==> src/rtl/chan_initiator_if.sv <==
// Byte-stream and channel-side handshake bundle for chan_initiator.
// master = the initiator block, slave = whatever surrounds it (byte source/sink, channel logic).
interface chan_initiator_if;
   logic [7:0] rxData_in;
   logic       rxValid_in;
   logic       rxReady_out;
   logic [7:0] txData_out;
   logic       txValid_out;
   logic       txReady_in;
   logic [6:0] chanAddr_out;
   logic [7:0] h2fData_out;
   logic       h2fValid_out;
   logic       h2fReady_in;
   logic [7:0] f2hData_in;
   logic       f2hValid_in;
   logic       f2hReady_out;

   modport master (
      input  rxData_in, rxValid_in, txReady_in, h2fReady_in, f2hData_in, f2hValid_in,
      output rxReady_out, txData_out, txValid_out, chanAddr_out,
             h2fData_out, h2fValid_out, f2hReady_out
   );

   modport slave (
      output rxData_in, rxValid_in, txReady_in, h2fReady_in, f2hData_in, f2hValid_in,
      input  rxReady_out, txData_out, txValid_out, chanAddr_out,
             h2fData_out, h2fValid_out, f2hReady_out
   );
endinterface

==> src/rtl/chan_initiator.sv <==
// Byte-stream to 128-channel bridge: parses cmd/length/data and drives chanAddr/h2f/f2h.
// Optional running byte checksum output enabled by defining CHAN_INITIATOR_CKSUM_EN.
//
// state   | meaning
// S_IDLE  | waiting for a command byte
// S_LEN3  | expecting length byte 3 (MSB)
// S_LEN2  | expecting length byte 2
// S_LEN1  | expecting length byte 1
// S_LEN0  | expecting length byte 0 (LSB), then dispatch
// S_WRITE | rx bytes pass straight through to h2f
// S_READ  | f2h bytes pass straight through to tx
module chan_initiator #(
   parameter int LEN_WIDTH = 32
) (
   input  logic        clk_in,
   input  logic        reset_in,
   chan_initiator_if.master bus,
   output logic        busy_out
`ifdef CHAN_INITIATOR_CKSUM_EN
   ,
   output logic [15:0] cksumData_out
`endif
);

   typedef enum logic [2:0] {
      S_IDLE, S_LEN3, S_LEN2, S_LEN1, S_LEN0, S_WRITE, S_READ
   } state_t;

   state_t               state_q, state_d;
   logic [LEN_WIDTH-1:0] count_q;
   logic [LEN_WIDTH-1:0] len_shift;
   logic [6:0]           chan_q;
   logic                 dir_q;
   logic                 rx_rdy, h2f_vld, tx_vld, f2h_rdy;
   logic                 wr_xfer, rd_xfer, last_byte;

   // Wire length is always 4 bytes; bits shifted above LEN_WIDTH fall off the top.
   if (LEN_WIDTH > 8) begin : g_wide_len
      assign len_shift = {count_q[LEN_WIDTH-9:0], bus.rxData_in};
   end else begin : g_narrow_len
      assign len_shift = bus.rxData_in;
   end

   assign wr_xfer   = bus.rxValid_in & bus.h2fReady_in;
   assign rd_xfer   = bus.f2hValid_in & bus.txReady_in;
   assign last_byte = (count_q == LEN_WIDTH'(1));

   always_ff @(posedge clk_in) begin
      if (!reset_in) state_q <= S_IDLE;
      else           state_q <= state_d;
   end

   always_comb begin
      state_d = state_q;
      rx_rdy  = 1'b0;
      h2f_vld = 1'b0;
      tx_vld  = 1'b0;
      f2h_rdy = 1'b0;
      case (state_q)
         S_IDLE: begin
            rx_rdy = 1'b1;
            if (bus.rxValid_in) state_d = S_LEN3;
         end
         S_LEN3: begin
            rx_rdy = 1'b1;
            if (bus.rxValid_in) state_d = S_LEN2;
         end
         S_LEN2: begin
            rx_rdy = 1'b1;
            if (bus.rxValid_in) state_d = S_LEN1;
         end
         S_LEN1: begin
            rx_rdy = 1'b1;
            if (bus.rxValid_in) state_d = S_LEN0;
         end
         S_LEN0: begin
            rx_rdy = 1'b1;
            if (bus.rxValid_in) begin
               if (len_shift == '0) state_d = S_IDLE;
               else if (dir_q)      state_d = S_READ;
               else                 state_d = S_WRITE;
            end
         end
         S_WRITE: begin
            rx_rdy  = bus.h2fReady_in;
            h2f_vld = bus.rxValid_in;
            if (wr_xfer && last_byte) state_d = S_IDLE;
         end
         S_READ: begin
            f2h_rdy = bus.txReady_in;
            tx_vld  = bus.f2hValid_in;
            if (rd_xfer && last_byte) state_d = S_IDLE;
         end
         default: state_d = S_IDLE;
      endcase
   end

   // Strobes are forced to their idle values while reset is held, whatever state is registered.
   assign bus.rxReady_out  = reset_in & rx_rdy;
   assign bus.h2fValid_out = reset_in & h2f_vld;
   assign bus.txValid_out  = reset_in & tx_vld;
   assign bus.f2hReady_out = reset_in & f2h_rdy;
   assign bus.h2fData_out  = bus.rxData_in;
   assign bus.txData_out   = bus.f2hData_in;
   assign bus.chanAddr_out = chan_q;
   assign busy_out         = (state_q != S_IDLE);

`ifdef CHAN_INITIATOR_CKSUM_EN
   logic [15:0] cksum_q;
   assign cksumData_out = cksum_q;
`endif

   always_ff @(posedge clk_in) begin
      if (!reset_in) begin
         chan_q  <= '0;
         dir_q   <= 1'b0;
         count_q <= '0;
`ifdef CHAN_INITIATOR_CKSUM_EN
         cksum_q <= '0;
`endif
      end else begin
         case (state_q)
            S_IDLE: if (bus.rxValid_in) begin
               chan_q  <= bus.rxData_in[6:0];
               dir_q   <= bus.rxData_in[7];
               count_q <= '0;
`ifdef CHAN_INITIATOR_CKSUM_EN
               cksum_q <= '0;
`endif
            end
            S_LEN3, S_LEN2, S_LEN1, S_LEN0: if (bus.rxValid_in) count_q <= len_shift;
            S_WRITE: if (wr_xfer) begin
               count_q <= count_q - LEN_WIDTH'(1);
`ifdef CHAN_INITIATOR_CKSUM_EN
               cksum_q <= cksum_q + {8'h00, bus.rxData_in};
`endif
            end
            S_READ: if (rd_xfer) begin
               count_q <= count_q - LEN_WIDTH'(1);
`ifdef CHAN_INITIATOR_CKSUM_EN
               cksum_q <= cksum_q + {8'h00, bus.f2hData_in};
`endif
            end
            default: ;
         endcase
      end
   end

endmodule

==> src/flat_wrapper.sv <==
// flat-port wrapper written by rule: the top's interface ports become plain ports
module chan_initiator_flat 
#(
   parameter int LEN_WIDTH = 32
)
  (clk_in, reset_in, busy_out, bus_rxData_in, bus_rxValid_in, bus_txReady_in, bus_h2fReady_in, bus_f2hData_in, bus_f2hValid_in, bus_rxReady_out, bus_txData_out, bus_txValid_out, bus_chanAddr_out, bus_h2fData_out, bus_h2fValid_out, bus_f2hReady_out);
  chan_initiator_if bus_i ();
  input  logic clk_in;
  input  logic reset_in;
  output logic busy_out;
  input wire logic [$bits(bus_i.rxData_in)-1:0] bus_rxData_in;
  input wire logic [$bits(bus_i.rxValid_in)-1:0] bus_rxValid_in;
  input wire logic [$bits(bus_i.txReady_in)-1:0] bus_txReady_in;
  input wire logic [$bits(bus_i.h2fReady_in)-1:0] bus_h2fReady_in;
  input wire logic [$bits(bus_i.f2hData_in)-1:0] bus_f2hData_in;
  input wire logic [$bits(bus_i.f2hValid_in)-1:0] bus_f2hValid_in;
  output wire logic [$bits(bus_i.rxReady_out)-1:0] bus_rxReady_out;
  output wire logic [$bits(bus_i.txData_out)-1:0] bus_txData_out;
  output wire logic [$bits(bus_i.txValid_out)-1:0] bus_txValid_out;
  output wire logic [$bits(bus_i.chanAddr_out)-1:0] bus_chanAddr_out;
  output wire logic [$bits(bus_i.h2fData_out)-1:0] bus_h2fData_out;
  output wire logic [$bits(bus_i.h2fValid_out)-1:0] bus_h2fValid_out;
  output wire logic [$bits(bus_i.f2hReady_out)-1:0] bus_f2hReady_out;
  assign bus_i.rxData_in = bus_rxData_in;
  assign bus_i.rxValid_in = bus_rxValid_in;
  assign bus_i.txReady_in = bus_txReady_in;
  assign bus_i.h2fReady_in = bus_h2fReady_in;
  assign bus_i.f2hData_in = bus_f2hData_in;
  assign bus_i.f2hValid_in = bus_f2hValid_in;
  assign bus_rxReady_out = bus_i.rxReady_out;
  assign bus_txData_out = bus_i.txData_out;
  assign bus_txValid_out = bus_i.txValid_out;
  assign bus_chanAddr_out = bus_i.chanAddr_out;
  assign bus_h2fData_out = bus_i.h2fData_out;
  assign bus_h2fValid_out = bus_i.h2fValid_out;
  assign bus_f2hReady_out = bus_i.f2hReady_out;
  chan_initiator #(.LEN_WIDTH(LEN_WIDTH)) u_core (.clk_in(clk_in), .reset_in(reset_in), .bus(bus_i), .busy_out(busy_out));
endmodule
==> config.mk <==
export PLATFORM = ihp-sg13g2
export DESIGN_NAME = chan_initiator_flat
export DESIGN_NICKNAME = d
export VERILOG_FILES = /design/src/rtl/chan_initiator_if.sv /design/src/rtl/chan_initiator.sv /design/src/flat_wrapper.sv
export SDC_FILE = /design/constraint.sdc
export NUM_CORES = 1
export LEC_CHECK = 0
export BUFFER_PORTS_ARGS = -buffer_cell sg13g2_buf_2
export CAP_MARGIN = 15
export CELL_PAD_IN_SITES_DETAIL_PLACEMENT = 1
export CELL_PAD_IN_SITES_GLOBAL_PLACEMENT = 1
export CORE_MARGIN = 24
export CORE_UTILIZATION = 40
export DETAILED_ROUTE_END_ITERATION = 10
export MAX_ROUTING_LAYER = Metal4
export PLACE_DENSITY_LB_ADDON = 0.1
export SLEW_MARGIN = 20
export SYNTH_ARGS = -nofsm -noshare
export SYNTH_HDL_FRONTEND = slang
export SYNTH_SLANG_ARGS = --single-unit
==> constraint.sdc <==
create_clock -name clk_in -period 1.23 [get_ports clk_in]
set_input_delay 0.1845 -clock clk_in [delete_from_list [all_inputs] [get_ports clk_in]]
set_output_delay 0.1845 -clock clk_in [all_outputs]
set_load 0.005 [all_outputs]
==> results.cfg, run 1 <==
[run_status]
status = complete, but fails checks
violations = negative setup slack

[clocking]
cts_buffers = 9
h-tree-depth = 3
clk_pin_slew_ns = 0.05
cts_buffer_depth = 2
cts-root-buf = buf_4
cts_num_sinks = 43
hold_buffers = 0
worstSkewPairLatency_ns = 0.23
cts_tree = done

[route]
drt-pass1-iter-count = 4
drt-initial-drc-count = 218
wl_per_cell_um = 28.0
ant_nets = 0
vias = 3410
drc = 0
finalWirelength_um = 15500
via_per_inst = 6.17

[critical_path]
crit_end = u_core.state_q[1]$_SDFFE_PN0P_
cp.arrival_ns = 1.51
cp-start-kind = register
reg2reg_slack_ns = -0.17
r2r_cells = 9
path_class = register to register
cp.required_ns = 1.34
cp-startpoint = u_core.count_q[11]$_SDFFE_PN0P_
cp-end-kind = register
crit_fanout = 4
r2r-end = u_core.state_q[1]$_SDFFE_PN0P_
r2r_start = u_core.count_q[11]$_SDFFE_PN0P_

[grt]
grt_max_degree = 9
antenna_found_initial = 0
grt_pass1_wl_um = 22400
grt_overflow_total = 0
grt_pass1_vias = 3397
grt_usage_pct = 10.4

[finish]
final_common_cell = buf_1
postLayoutCoreUtil_pct = 59.8
finish.instance_area_um2 = 7430
nets = 572
antenna_cells = 0
drive_gt1_share_pct = 26.6
seqCellArea_um2 = 2120
fill_cells = 881
multi_input_area_um2 = 2860
layout_common_cells = buf_1, buf_2, o21ai_1
layout.cells.non_filler = 553
area_delta_synth_final_pct = 44.1

[sta]
setup_ws_ns = -0.174
fmax_ghz = 0.712
rsz0062_at_grt = true
fin_crit_sh_pct = 114
period_minus_slack_ns = 1.40
worst_pin_slew_ns = 0.258
clock_skew_ns = 0.00664
finalHoldViolCount = 0
slew_headroom_pct = 89.7
setup_viol = 27
drv_fanout = 0
holdWs_ns = 0.217
drv_slew = 0

[yosys]
syn_area_um2 = 5160
ys_types = 31
synth-seq-cells = 43
yosys_warnings = 1
yosysSeqAreaShare_pct = 40.9
syn-instance-count = 360
postSynthAreaPerCell_um2 = 14.3

[die]
fp-row-count = 29
tapCellCount = 0
io_pins = 50
die_y_um = 162
die_x_um = 162
design.core.area_um2 = 12400
start_util_pct = 41.5
die_area_um2 = 26100

[min_path]
min_path_type = primary input to register

[pwr]
ir_drop_mv = 11.3
leakagePower_nw = 299
p_per_area_nw_per_um2 = 601

[placed_design]
portBuffers = 33
dp_cells = 498
dpl_cell_area_um2 = 6460
dp_hpwl_um = 10900
routabilityCongestion = 0.595

[job]
maxCapViolations = 0
## what timing repair did
| action | 4_1_cts | 5_1_grt |
|---|---|---|
| pin swaps | 13 | 52 |
| gates resized for setup | 18 | 66 |
| cloned | 0 | 0 |
| setup buffers | 10 | 34 |
| endpoints found under the setup margin | 35 | 37 |
## metrics by stage
stage               worst slack [ns]  total power, W  setup TNS (ns)
detailed placement            -0.165         0.00345           -1.85
finish                        -0.174         0.00446           -2.12
global placement             -0.0385         0.00342          -0.467
floorplan                    -0.0166         0.00286         -0.0206
CTS                           -0.155         0.00417           -1.51
global route                  -0.285         0.00470           -5.14
## final cells by class
type,count,share of cell area (%)
flip-flops and latches,43,28.6
clock inverters,5,0.366
tie cells,43,4.20
clock buffers,9,1.76
inverters,10,0.732
repair buffers,181,25.9
multi-input cells,262,38.5
## worst min-delay path by stage
stage,endpoint,start,cells past startpoint
finish,u_core.count_q[0]$_SDFFE_PN0P_,bus_rxData_in[0],3
global route,u_core.count_q[0]$_SDFFE_PN0P_,bus_rxData_in[0],3
CTS,u_core.count_q[0]$_SDFFE_PN0P_,bus_rxData_in[0],3
detailed placement,u_core.state_q[1]$_SDFFE_PN0P_,u_core.dir_q$_SDFFE_PN0P_,2
global placement,u_core.count_q[7]$_SDFFE_PN0P_,u_core.count_q[7]$_SDFFE_PN0P_,2
floorplan,u_core.count_q[19]$_SDFFE_PN0P_,u_core.count_q[19]$_SDFFE_PN0P_,2
## synthesized netlist by cell type
cell type  number  area share, %
o21ai_1        52            9.2
dfrbpq_1       43             41
buf_1          34            4.8
a22oi_1        26            5.5
nor2_1         25            3.5
a21oi_1        20            3.5
nand3_1        20            3.5
nor3_1         20            3.5
and2_1         18            3.2
nand2_1        13            1.8
inv_1          10            1.1
nor4_1         10            2.1
mux2_1          9            3.2
a21o_1          8            2.0
buf_2           8            1.4
or2_1           8            1.4
a221oi_1        6            1.7
or4_1           6            1.7
nand4_1         4           0.84
and4_1          3           0.84
buf_4           2           0.56
nand2b_1        2           0.35
nand3b_1        2           0.49
nor3_2          2           0.63
nor4_2          2           0.84
or3_1           2           0.49
nand2_2         1           0.21
nor2b_1         1           0.18
tiehi           1           0.14
xnor2_1         1           0.28
xor2_1          1           0.28
## critical path, cell delays in order (launching register included)
cell and delay, ns:
dfrbpq_2 0.19, nor4_2 0.20, buf_2 0.14, and4_1 0.16, nand4_1 0.12, buf_2 0.12, a21oi_2 0.09, buf_1 0.10
o21ai_1 0.06, a21oi_1 0.08
## flip-flops by register name (all words and copies together) (netlist names)
| register | flops |
|---|---|
| u_core.bus.chanAddr_out | 7 |
| u_core.count_q | 32 |
| u_core.dir_q | 1 |
| u_core.state_q | 3 |
## report_power, final
part	switching, W	internal, W
Sequential	0.0000484	0.00202
Clock	0.000340	0.000281
Combinational	0.000922	0.000848
Total	0.00131	0.00315
## routing by layer
layer / wire length [um] / up-vias / track usage, % / share of wire, %
Metal1: - / 1672 / - / -
Metal2: 8510 / 1610 / 19.8 / 55
Metal3: 6060 / 128 / 11.1 / 39
Metal4: 890 / 0 / 0.190 / 5.8
Metal5: 0 / - / - / 0
## kinds of logic after synthesis
family,synth area share [%]
other,0.141
DFF,40.9
buffers and inverters,7.81
xor gates and xnor gates,0.563
AOI/OAI and AO/OA,21.8
muxes,3.17
and+or+nand+nor,25.7
Note: power is estimated with default switching activity, not from simulation.
==> inputs of run 2 (changes only) <==
ABC_AREA = 1   (was default)
==> results.cfg, run 2 <==
[run_status]
status = complete, but fails checks
violations = negative setup slack

[sta]
setup_ws_ns = -0.00899
worst_pin_slew_ns = 0.228
period_minus_slack_ns = 1.24
finalHoldViolCount = 0
clock_skew_ns = 0.00484
drv_slew = 0
rsz0062_at_grt = true
drv_fanout = 0
fmax_ghz = 0.807
fin_crit_sh_pct = 101
slew_headroom_pct = 90.9
setup_viol = 1

[finish]
layout.cells.non_filler = 573
antenna_cells = 0
finish.instance_area_um2 = 6890
largest-register = u_core.count_q
drive_gt1_share_pct = 25.1
area_delta_synth_final_pct = 32.3
nets = 592
fill_cells = 969
largest_reg_flops = 32
final_common_cell = buf_1
layout_common_cells = buf_1, o21ai_1, buf_2

[yosys]
ys.flop_type = dfrbpq_1
syn_area_um2 = 5210
yosysMostFrequentCell = nand2_1
yosys_warnings = 1
syn-instance-count = 406
ys_types = 31
postSynthAreaPerCell_um2 = 12.8
synthTopCellsByArea = dfrbpq_1, o21ai_1, a21oi_1
yosysSeqAreaShare_pct = 40.5
yosys.area.top_type = dfrbpq_1
synth_top_area_share_pct = 40.5
synth_common_cells = nand2_1, o21ai_1, a21oi_1, dfrbpq_1, inv_1
synth-seq-cells = 43

[clocking]
cts_buffers = 9
cts_buffer_depth = 2
cts_tree = done
h-tree-depth = 3
clk_pin_slew_ns = 0.05
hold_buffers = 0
cts-root-buf = buf_4
cts_num_sinks = 43
worstSkewPairLatency_ns = 0.24

[placed_design]
dp_cells = 533
dp_hpwl_um = 9860
dpl_cell_area_um2 = 6230
portBuffers = 33
routabilityCongestion = 0.615
preCtsSetupSlack_ns = -0.0548

[die]
tapCellCount = 0
die_x_um = 162
die_area_um2 = 26300
start_util_pct = 41.8
fp-row-count = 29
die_y_um = 162
io_pins = 50
design.core.area_um2 = 12500

[pwr]
p_per_area_nw_per_um2 = 565
leakagePower_nw = 314
ir_drop_mv = 7.38
fin_total_pwr_w = 0.00389

[route]
ant_nets = 0
via_per_inst = 5.55
drt-pass1-iter-count = 4
drc = 0
finalWirelength_um = 13200
drt-initial-drc-count = 150
wl_per_cell_um = 23.0
vias = 3181

[critical_path]
crit_fanout = 3
crit_top_cell = nor2_2
cp.arrival_ns = 1.37
cp-end-kind = register
cp-start-kind = register
crit_chain = nor2_2, nand3_1, nor2_2, buf_2, nand3b_1, buf_1, nand2_1, a21oi_1, nor3_1, nor2_1
critPathBufInv = 2
cp_slowest_cell = dfrbpq_1
cp.depth = 10
max_stage_delay_ns = 0.19
cp.required_ns = 1.36
crit_family = simple AND/OR/NAND/NOR gates
path_class = register to register
r2r_cells = 10

[grt]
antenna_found_initial = 0
grt_max_degree = 9
grt_pass1_wl_um = 19900
grt_usage_pct = 9.15
grt_pass1_vias = 3195
grt_overflow_total = 0

[min_path]
min_path_type = primary input to register
min_delay_path_depth = 3

[job]
maxCapViolations = 0
==> run 2: final timing paths <==
path / start / to / slack, ns
min: bus_rxData_in[1] / u_core.bus.chanAddr_out[1]$_SDFFE_PN0P_ / 0.18
max: u_core.count_q[13]$_SDFFE_PN0P_ / u_core.count_q[17]$_SDFFE_PN0P_ / -0.009
max reg2reg: u_core.count_q[13]$_SDFFE_PN0P_ / u_core.count_q[17]$_SDFFE_PN0P_ / -0.009
min reg2reg: u_core.bus.chanAddr_out[5]$_SDFFE_PN0P_ / u_core.bus.chanAddr_out[5]$_SDFFE_PN0P_ / 0.29
==> run 2: power breakdown <==
part	internal (W)	switching, W	total, W
registers	0.00208	0.0000635	0.00214
clock network	0.000282	0.000362	0.000644
logic	0.000463	0.000644	0.00111
==> run 2: final cells by class <==
cell class              count  area (um2)  share of cell area (%)
tie cells                  43         312                    4.53
repair buffers            146        1270                    18.4
multi-input cells         285        2790                    40.4
clock buffers               9         131                    1.90
clock inverters             5        27.2                   0.395
flip-flops and latches     43        2120                    30.8
inverters                  42         243                    3.53
==> run 2: timing repair <==
action / CTS / global route
pin swaps: 0 / 32
endpoints found under the setup margin: 27 / 38
gates resized for setup: 10 / 65
setup buffers: 0 / 26
endpoints found under the hold margin: 0 / 0
cloned: 0 / 0
==> run 2: kinds of logic (layout without fill, tap and decap cells) <==
| logic type | after synthesis | in the layout | synth area share, % |
|---|---|---|---|
| XOR/XNOR | 10 | 10 | 2.79 |
| buffers and inverters | 77 | 202 | 9.97 |
| AO/OA/AOI/OAI | 116 | 116 | 21.2 |
| other | 1 | 43 | 0.139 |
| AND/OR/NAND/NOR | 159 | 159 | 25.5 |
| flip-flops | 43 | 43 | 40.5 |
==> run 2: metrics by stage <==
step / TNS [ns] / util, % / hold slack (ns)
final: -0.00899 / 55.2 / 0.180
after detailed placement: -0.549 / 49.9 / 0.280
after global placement: -0.247 / 49.9 / 0.276
after global routing: -1.17 / 55.2 / 0.167
after CTS: -0.0125 / 51.5 / 0.167
after floorplan: -0.00725 / - / 0.273
==> run 2: tightest hold or removal path, stage by stage <==
cell and delay [ns]:
buf_2 0.08, o21ai_1 0.09, a21oi_1 0.03
==> run 2: per-layer routing <==
metal | vias up | share of wire [%] | global-route usage (%) | wire length [um]
Metal1 | 1664 | - | - | -
Metal2 | 1465 | 55 | 17.2 | 7250
Metal3 | 52 | 43 | 10.0 | 5620
Metal4 | 0 | 2.1 | 0 | 281
Metal5 | - | 0 | - | 0
